===== src/rtl/vga_pixel_pipe.sv =====
// Pixel delivery stage behind the VGA interval generator: buffers the fetched pixel
// stream, pops one word per active cycle, and retimes colour/syncs/de by one register.
module vga_pixel_pipe #(
    parameter int              PW          = 24,
    parameter int              DEPTH       = 16,
    parameter logic [PW-1:0]   BLANK_COLOR = '0
) (
    input  logic                     aclk,
    input  logic                     aresetn,
    input  logic                     hsync_i,
    input  logic                     vsync_i,
    input  logic                     hblank_i,
    input  logic                     vblank_i,
    input  logic [PW-1:0]            s_tdata,
    input  logic                     s_tuser,
    input  logic                     s_tvalid,
    output logic                     s_tready,
    output logic [PW-1:0]            rgb_o,
    output logic                     hsync_o,
    output logic                     vsync_o,
    output logic                     de_o,
    output logic                     underrun_o,
    output logic                     sof_err_o,
    output logic [$clog2(DEPTH):0]   level_o
);
    localparam int AW = $clog2(DEPTH);
    localparam int LW = AW + 1;

    typedef enum logic [1:0] {RESYNC, ARMED, RUN} state_t;

    state_t          state, state_next;
    logic [PW:0]     mem [DEPTH];
    logic [AW-1:0]   wr_ptr, rd_ptr;
    logic [LW-1:0]   count;
    logic            first_flag;
    logic            active, full, empty, accept;
    logic            push, pop, underrun, sof_err, flush;
    logic [PW:0]     head;

    assign active   = ~hblank_i & ~vblank_i;
    assign full     = (count == LW'(DEPTH));
    assign empty    = (count == '0);
    assign s_tready = ~full;
    assign accept   = s_tvalid & s_tready;
    assign head     = mem[rd_ptr];
    assign level_o  = count;

    always_comb begin
        state_next = state;
        push       = 1'b0;
        pop        = 1'b0;
        underrun   = 1'b0;
        sof_err    = 1'b0;
        flush      = 1'b0;
        unique case (state)
            RESYNC: begin
                // Only a start-of-frame word may open a fresh FIFO fill.
                if (accept && s_tuser) begin
                    push       = 1'b1;
                    state_next = ARMED;
                end
            end
            ARMED: begin
                push = accept;
                if (vblank_i) state_next = RUN;
            end
            RUN: begin
                push = accept;
                if (active) begin
                    if (empty) begin
                        underrun = 1'b1;
                    end else begin
                        pop     = 1'b1;
                        sof_err = (head[PW] != first_flag);
                    end
                end
                // Any error drops the FIFO contents, including a word arriving now.
                if (underrun || sof_err) begin
                    flush      = 1'b1;
                    push       = 1'b0;
                    state_next = RESYNC;
                end
            end
            default: state_next = RESYNC;
        endcase
    end

    always_ff @(posedge aclk or negedge aresetn) begin
        if (!aresetn) begin
            state      <= RESYNC;
            wr_ptr     <= '0;
            rd_ptr     <= '0;
            count      <= '0;
            first_flag <= 1'b0;
        end else begin
            state <= state_next;
            if (flush) begin
                wr_ptr <= '0;
                rd_ptr <= '0;
                count  <= '0;
            end else begin
                if (push) wr_ptr <= wr_ptr + AW'(1);
                if (pop)  rd_ptr <= rd_ptr + AW'(1);
                if (push && !pop)      count <= count + LW'(1);
                else if (pop && !push) count <= count - LW'(1);
            end
            if (vblank_i)  first_flag <= 1'b1;
            else if (pop)  first_flag <= 1'b0;
        end
    end

    always_ff @(posedge aclk) begin
        if (push) mem[wr_ptr] <= {s_tuser, s_tdata};
    end

    // Output register stage: everything leaves together, one cycle after its inputs.
    always_ff @(posedge aclk or negedge aresetn) begin
        if (!aresetn) begin
            rgb_o      <= BLANK_COLOR;
            hsync_o    <= 1'b0;
            vsync_o    <= 1'b0;
            de_o       <= 1'b0;
            underrun_o <= 1'b0;
            sof_err_o  <= 1'b0;
        end else begin
            rgb_o      <= pop ? head[PW-1:0] : BLANK_COLOR;
            hsync_o    <= hsync_i;
            vsync_o    <= vsync_i;
            de_o       <= active;
            underrun_o <= underrun;
            sof_err_o  <= sof_err;
        end
    end

endmodule


===== config.mk =====
export PLATFORM = asap7
export DESIGN_NAME = vga_pixel_pipe
export DESIGN_NICKNAME = d
export VERILOG_FILES = /design/src/rtl/vga_pixel_pipe.sv
export SDC_FILE = /design/constraint.sdc
export NUM_CORES = 1
export LEC_CHECK = 0
export BUFFER_PORTS_ARGS = -buffer_cell BUFx2_ASAP7_75t_R
export CAP_MARGIN = 10
export CORE_ASPECT_RATIO = 1.25
export CORE_UTILIZATION = 30
export CORNER = WC
export CTS_CLUSTER_DIAMETER = 25
export CTS_CLUSTER_SIZE = 12
export DETAILED_ROUTE_END_ITERATION = 8
export PLACE_DENSITY = 0.46
export SYNTH_ARGS = -nofsm -noshare
export SYNTH_HDL_FRONTEND = slang
export SYNTH_SLANG_ARGS = --single-unit

===== constraint.sdc =====
# times in ps, capacitances in fF
create_clock -name aclk -period 600 [get_ports aclk]
set_input_delay 30 -clock aclk [delete_from_list [all_inputs] [get_ports aclk]]
set_output_delay 30 -clock aclk [all_outputs]
set_load 2 [all_outputs]

## Yosys cells after proc, flatten, opt, wreduce, memory -nomap -nowiden

Memories as Yosys holds them, arrays and structs flattened.
Cells that the tools add are included.

- Memory bits (writable): 400
- Flip-flop bits (word level): 45
- Memories: 1

- Muxes and demuxes: 32
- Equal/unequal tests: 7
- Add/sub/neg operators: 4
- Bitwise logic cells: 5
- Reductions and logical operators: 13

Memory list:

| name | depth | width | rd ports | clocked after Yosys merged registers in | write ports | RTL line | source |
|---|---|---|---|---|---|---|---|
| mem | 16 | 25 | 1 | 0 | 1 | 32 | `logic [PW:0] mem [DEPTH];` |

Operators with widths:

| kind | number |
|---|---|
| $mux 24 | 1 |
| $mux 1 | 19 |
| $mux 4 | 4 |
| $mux 5 | 3 |
| $add 4x1->4 const B | 2 |
| $mux 2 | 3 |
| $ne 2x2->1 const B | 3 |
| $pmux 2 s3 | 1 |
| $reduce_bool 2->1 | 3 |
| $add 5x1->5 const B | 1 |
| $eq 5x5->1 const B | 1 |
| $logic_not 5->1 | 1 |
| $sub 5x1->5 const B | 1 |
| $logic_and 1x1->1 | 3 |
| $not 1->1 | 3 |
| $pmux 1 s3 | 1 |
| $reduce_and 3->1 | 1 |
| $reduce_bool 3->1 | 1 |
| $and 1x1->1 | 2 |
| $eq 2x1->1 const B | 1 |
| $eq 2x2->1 const B | 1 |
| $logic_not 1->1 | 2 |
| $logic_not 2->1 | 1 |
| $logic_or 1x1->1 | 1 |
| $ne 1x1->1 | 1 |

## Logic depth before layout (Yosys ltp)

Gate-level depths: netlist of run 1.
An unclocked memory read counts as a cell.

- Word-level depth: 13
- Depth in mapped cells: 13

## Least setup slack after synthesis of run 1

Ideal clock, no wire load.

- Path kind: register to register
- Start: reg state[0]
- End: reg count[3] (netlist: level_o[3])
- Arrival: 621.2 ps
- Library setup time: 37.2 ps
- Path buffers: 2
- Cell stages (with the launch flop): 13
- Setup slack: -58.5 ps
- Period minus slack after synthesis: 658.5 ps
- Cells stage by stage: DFFASRHQNx1 INVx1 OR4x1 BUFx2 AO21x1 OA211x2 BUFx2 MAJx2 FAx1 INVx1 OA211x2 OR3x1 AOI21x1

- Cells in the longest elaborated chain, start to end: 6
- Elaborated cells on any way between the ends: 13

RTL lines:

| what | RTL line | source |
|---|---|---|
| start: declaration | 31 | `state_t state, state_next;` |
| start signal: assignment | 96 | `state <= state_next;` |
| $eq 2x2->1 | 55 | `unique case (state)` |
| $mux 1 | 55 |  |
| $logic_not 1->1 | 104 | `if (push && !pop) count <= count + LW'(1);` |
| $logic_and 1x1->1 | 104 |  |
| $mux 5 | 104 |  |
| $mux 5 | 97 | `if (flush) begin` |
| end signal: assignment | 104 |  |
| end signal: assignment | 105 | `else if (pop && !push) count <= count - LW'(1);` |
| end: declaration | 34 | `logic [LW-1:0] count;` |

Several ways; a longest one is shown, not always the timed one.
A chain may end at the register's enable or synchronous reset.

## Worst setup path after layout of run 1

- Start: reg rd_ptr[2]
- End: mem mem[2][3] (netlist bit)

- Cells in the longest elaborated chain, start to end: 10

RTL lines:

| what | RTL line | source |
|---|---|---|
| start: declaration | 33 | `logic [AW-1:0] wr_ptr, rd_ptr;` |
| start signal: assignment | 103 | `if (pop) rd_ptr <= rd_ptr + AW'(1);` |
| $mem_v2 16x25 | -- |  |
| $ne 1x1->1 | 74 | `sof_err = (head[PW] != first_flag);` |
| $mux 1 | 70 | `if (empty) begin` |
| $mux 1 | 69 | `if (active) begin` |
| $mux 1 | 55 |  |
| $logic_or 1x1->1 | 78 | `if (underrun \|\| sof_err) begin` |
| $mux 1 | 78 |  |
| $pmux 1 s3 | 55 |  |
| $mux 1 | 113 | `if (push) mem[wr_ptr] <= {s_tuser, s_tdata};` |
| $mux 1 (implied by the code) | 113 |  |
| end: declaration | 32 |  |

No other way between the ends. The select of a mux whose other input is x is not followed.

==> reports/metrics.cfg, run 1 <==
[logic_synthesis]
synthSimpleGateAreaFrac = 0.230
synthCells = 2382
synth_warnings = 1
netlist_top_cells_count = NAND2x1 (588), OA21x2 (428), DFFHQNx1 (400)
ys_async_sr_fraction = 0.101
ys_seq_area_frac = 0.429
yosys.cell_types.count = 30
yosysMostFrequentCell = NAND2x1
synth_flop_cell = DFFHQNx1
synthTopCellsByArea = DFFHQNx1 (37%), NAND2x1 (16%), OA21x2 (14%)
synth.top_cell.area_share = 0.374
yosysTopAreaCell = DFFHQNx1
synth_area_um2 = 312
synth_compound_area_frac = 0.224
yosys.area_share.adder = 0.00107
avgSynthCellArea_um2 = 0.131
yosys.area_share.xor_xnor = 0.00154
synth_comb_area_leader = simple AND/OR/NAND/NOR gates
synth_seq_cells = 445

[clock_network]
cts_tree = done
clock_path_buffers = 3
clock_sinks = 445
htree_levels = 2
insertion_delay_ps = 138
tritoncts.num_buffers = 43
clk_pin_slew_ps = 18
cts-root-buf = BUFx8

[power]
switching_power_uw = 1320
swShare = 0.329
leakage_uw = 4.73
powerDensity_mw_per_mm2 = 10700
clkPwrFrac = 0.166
p_seq_frac = 0.378
ir_worst_vdd_mv = 3.54
p_int_uw = 2700
comb_power_share = 0.456

[critical_path]
setup.worst_path.start_class = register
critPathKind = register to register
cp_max_fo = 8
cp.required_ps = 716
endpoint_kind = register
arrival_ps = 766

[grt]
grt_pass1_vias = 19206
grt_usage = 0.0802
grt_max_degree = 89
grt_overflow_total = 0
grt_pass1_wl_um = 11600

[routing]
m3WireLength_um = 4130
drc = 0
m2Wirelength_um = 3440
highest_layer = M5
drtPass1Iterations = 4
dr.first_iter.drc_count = 382
ant_nets = 0
m4_length_um = 442
drt_wl_total_um = 8170
routedWlPerCell_um = 2.75
vias = 21716
via_per_inst = 7.31

[sta]
slew_headroom = 0.214
worst_slew_pin_slew_ps = 251
setup_violations = 407
hold_violations = 0
finalMaxSlewViolations = 0
clock-skew-final_ps = 14.9
grt_setup_unrepaired = true
final.period_utilization = 1.08
worst_slack_ps = -49.3
fmax_ghz = 1.54
min_period_ps = 649

[die]
start_util = 0.302
die_x_um = 30.8
num_rows = 133
ios = 67
dieArea_mm2 = 0.00117
chipHeight_um = 38.1
core_mm2 = 0.00103

[placed_design]
place_ws_ps = -65.3
dpl.hpwl_um = 4670
dp.cells = 2751
portBuffers = 66
gp_congestion = 0.548

[worst_hold_path]
hold_class = input pin to register

[final_layout]
area_growth_pct = 20.4
drive_above_1_share = 0.527
diodes = 0
nNetsFinal = 2656
final_cells = 2971
fin_util = 0.364

[run]
maxCapViolCount = 0

[run_status]
violations = negative setup slack
status = finished with violations

-- layout by cell type (no fill, tap or decap), types with 5 or more instances in the layout --
master       instances
BUFx6f              55
BUFx2              231
DFFHQNx1           400
NAND2x1            290
OR3x1              130
OR4x1               12
BUFx12f             62
DFFASRHQNx1         45
BUFx8                7
NOR2x1               6
OA211x2            204
BUFx16f             41
OR4x2                7
INVx1              243
TIEHIx1             45
OR2x2                6
AOI21x1              5
BUFx4                7
BUFx4f               5
BUFx3               13
AO21x1               8
OA21x2             428
NAND2x2            298
OAI21x1              6
AND3x1              52
-- cells by family (layout without fill, tap and decap cells) --
group | after synthesis | count (layout)
AND/OR/NAND/NOR | 814 | 814
adder cells (fa/ha/maj) | 2 | 2
XOR/XNOR | 3 | 3
buffers and inverters | 464 | 674
AO/OA/AOI/OAI | 653 | 655
other | 1 | 45
flip-flops | 445 | 445
-- routing by layer --
layer	vias up	track usage
M2	12564	0.190
M7	-	0
M4	111	0.0133
M3	815	0.170
M5	0	0.0141
M1	8226	-
M6	0	0
-- worst max-delay path: stages (launching register included) --
cell and delay, ps:
DFFASRHQNx1 113, INVx3 33, OA211x2 61, OR3x1 47, AND3x1 33, OA21x2 53, OA31x2 56, OR4x2 75
BUFx6f 41, BUFx6f 33, BUFx12f 29, NAND2x2 16, OA21x2 34
-- registers in the layout, indices dropped and copies added, names as in the netlist --
| signal | flops |
|---|---|
| rgb_o | 24 |
| hsync_o | 1 |
| vsync_o | 1 |
| underrun_o | 1 |
| state | 2 |
| level_o | 5 |
| wr_ptr | 4 |
| mem | 400 |
| first_flag | 1 |
| rd_ptr | 4 |
| sof_err_o | 1 |
| de_o | 1 |
-- timing repair --
action                                  CTS  global route
pin swaps                                13            10
setup buffers                            22            10
endpoints found under the hold margin   424             5
resized for setup                       161            95
endpoints found under the setup margin  421           426
hold buffers                             95             1
gates cloned                             22            10
-- stage by stage --
step	setup TNS, ps	cell area [um^2]	total power, uW	hold slack [ps]
2_1_floorplan	-2545	331	3070	1.75
6_report	-13186	376	4030	7.69
5_1_grt	-18589	376	4170	0.928
3_5_place_dp	-19885	335	3260	37.2
4_1_cts	-9784	369	4000	0.0902
3_3_place_gp	-17499	335	3250	36.7
-- path summary, 6_finish.rpt --
path / startpoint / endpoint / slack (ps) / cells past startpoint
max reg2reg: rd_ptr[2]$_DFFE_PN0P_ / mem[2][3]$_DFFE_PP_ / -49 / 12
min reg2reg: mem[1][3]$_DFFE_PP_ / mem[1][3]$_DFFE_PP_ / 98 / 2
min: s_tdata[4] / mem[10][4]$_DFFE_PP_ / 8 / 4
min in group asynchronous: aresetn / wr_ptr[2]$_DFFE_PN0P_ / 14 / 5
max in group asynchronous: aresetn / rgb_o[23]$_DFF_PN0_ / 496 / 5
max: rd_ptr[2]$_DFFE_PN0P_ / mem[2][3]$_DFFE_PP_ / -49 / 12
-- power groups by stage --
stage | combinational, uW | sequential [uW] | clock, uW
6_report | 1840 | 1520 | 668
5_1_grt | 1920 | 1540 | 701
4_1_cts | 1800 | 1520 | 677
3_5_place_dp | 1720 | 1540 | 0
3_3_place_gp | 1720 | 1540 | 0
2_1_floorplan | 1540 | 1520 | 0
-- area by class of cell --
type                            count  area [um^2]
Fill cell                        4776          658
Tap cell                          333         9.71
Clock inverter                      1        0.321
Inverter                          247         10.9
Multi-Input combinational cell   1474          160
Sequential cell                   445          134
Tie cell                           45         1.97
Clock buffer                       59         14.7
Timing Repair Buffer              367         44.1
(Power assumes the default switching activity.)
==> run 2, diff against run 1 <==
--- a/config.mk
+++ b/config.mk
@@ -14,6 +14,7 @@
 export CTS_CLUSTER_SIZE = 12
 export DETAILED_ROUTE_END_ITERATION = 8
 export PLACE_DENSITY = 0.46
+export SETUP_SLACK_MARGIN = 2.0
 export SYNTH_ARGS = -nofsm -noshare
 export SYNTH_HDL_FRONTEND = slang
 export SYNTH_SLANG_ARGS = --single-unit
==> run 2 against run 1 <==
  * The run still ends with negative setup slack unresolved
  * Sequential power hardly changed
  * Cell area is 1.5% higher
  * Sequential cell count stayed put
  * Clock skew is 1.8 ps higher
  * Non-clock buffer count is 22 higher
  * Via count is 1.3% higher
  * Critical endpoint is now mem[0][13]$_DFFE_PP_
  * Largest power group unchanged
  * Highest routed layer unchanged
==> reports/metrics.cfg, run 2 (synthesized netlist as in run 1, its figures left out) <==
[run_status]
status = finished with violations
violations = negative setup slack

[die]
chipHeight_um = 38.1
ios = 67
num_rows = 133
core_mm2 = 0.00103
dieArea_mm2 = 0.00117
die_x_um = 30.8
start_util = 0.302

[run]
maxCapViolCount = 0

[routing]
ant_nets = 0
routedWlPerCell_um = 2.92
drt_wl_total_um = 8750
drtPass1Iterations = 4
vias = 21995
dr.first_iter.drc_count = 380
drc = 0
via_per_inst = 7.35

[power]
total_power_uw = 4080
ir_worst_vdd_mv = 3.25
powerDensity_mw_per_mm2 = 10700
leakage_uw = 4.86

[critical_path]
cpMostUsedCell = OA21x2
crit_buf_inv = 3
critPathKind = register to register
cp.required_ps = 713
arrival_ps = 774
path_cells = BUFx3 > OA211x2 > OR3x1 > AND3x2 > OA21x2 > OA31x2 > OR4x2 > BUFx6f > BUFx12f > NAND2x2 > OA21x2
cpPeakStageDelay_ps = 114
setup.worst_path.start_class = register
ff2ff_path_depth = 11
cp_slowest_cell = DFFASRHQNx1
cp_max_fo = 8
cpLargestDelayFamily = compound AO/OA/AOI/OAI gates
r2r_slack_ps = -61
critical_path_depth = 11
endpoint_kind = register

[sta]
final.period_utilization = 1.10
slew_headroom = 0.227
fmax_ghz = 1.51
min_period_ps = 661
clock-skew-final_ps = 16.6
setup_violations = 406
finalMaxSlewViolations = 0
grt_setup_unrepaired = true
worst_slew_pin_slew_ps = 247
hold_violations = 0
worst_slack_ps = -61.2
finalSetupTns_ps = -16770
hold_ws_ps = 7.39

[worst_hold_path]
hold_class = input pin to register
min_path_cells = 3

[grt]
grt-busiest-layer = M2
grt_overflow_total = 0
grt_pass1_wl_um = 11800
grtUsagem4 = 0.0119
grt_pass1_vias = 19303
grt_util_m3 = 0.180
grtUsagem2 = 0.188
grt_usage = 0.0816
grt_max_degree = 75

[final_layout]
drive_above_1_share = 0.542
diodes = 0
area_growth_pct = 22.2
final_cells = 2994
final_cell_mix = OA21x2 (428), DFFHQNx1 (400), NAND2x2 (325)
top_register = mem
multiInputGateArea_um2 = 162
nNetsFinal = 2678
seq_area_um2 = 134
fin_util = 0.369
largest_register_ffs = 400
fill_cells = 4828
layout.cells.most_common = OA21x2

[clock_network]
insertion_delay_ps = 142
tritoncts.num_buffers = 43
cts_tree = done
clk_pin_slew_ps = 19
htree_levels = 2
clock_sinks = 445
clock_path_buffers = 3
cts-root-buf = BUFx8

[placed_design]
dpl.hpwl_um = 4790
dp.cells = 2761
portBuffers = 66
gp_congestion = 0.542

## run 2: repair_timing
item	4_1_cts	5_1_grt
setup buffers	9	22
hold endpoints to repair	434	0
resized for setup	119	212
hold buffers	98	0
cloned	19	26
setup endpoints to repair	425	434
pin swaps	5	27
## run 2: power by group
part           internal, uW  total [uW]  leakage [uW]  switching [uW]
combinational          1080        1880          3.14             790
clock                   393         670         0.315             277
sequential             1250        1530          1.41             285
total                  2720        4080          4.86            1350
## run 2: worst paths after layout
| kind | from | end |
|---|---|---|
| worst max-delay path | rd_ptr[2]$_DFFE_PN0P_ | mem[0][13]$_DFFE_PP_ |
| worst min-delay path | s_tdata[18] | mem[14][18]$_DFFE_PP_ |
| worst max register to register | rd_ptr[2]$_DFFE_PN0P_ | mem[0][13]$_DFFE_PP_ |
| worst min register to register | mem[7][20]$_DFFE_PP_ | mem[7][20]$_DFFE_PP_ |
| max in group asynchronous | aresetn | rgb_o[22]$_DFF_PN0_ |
| min in group asynchronous | aresetn | rgb_o[9]$_DFF_PN0_ |
## run 2: layout make-up
type	count	share of cell area
clock buffer	58	0.0378
clock inverter	3	0.00222
inverter	247	0.0286
multi-input combinational	1474	0.425
sequential	445	0.351
tap	333	0.0255
tie	45	0.00516
timing repair buffer	389	0.125
## run 2: worst reg2reg max path, delay by kind of cell, from the launching register on
family                 cells  stage delay (ps)
AND/OR/NAND/NOR            4              203
buffers and inverters      3              122
AO/OA/AOI/OAI              4              195
flip-flops                 1              114
## run 2: through the flow
stage | setup slack [ps] | area [um^2]
after global routing | -73.1 | 381
after detailed placement | -65.7 | 336
after floorplan | -31.2 | 331
final | -61.2 | 381
after CTS | -50.3 | 368
after global placement | -65.2 | 336
## run 2: layer usage
| metal | wire, um | part of all wire |
|---|---|---|
| M6 | 0 | 0 |
| M4 | 495 | 0.057 |
| M7 | 0 | 0 |
| M5 | 164 | 0.019 |
| M3 | 4640 | 0.53 |
| M2 | 3450 | 0.39 |
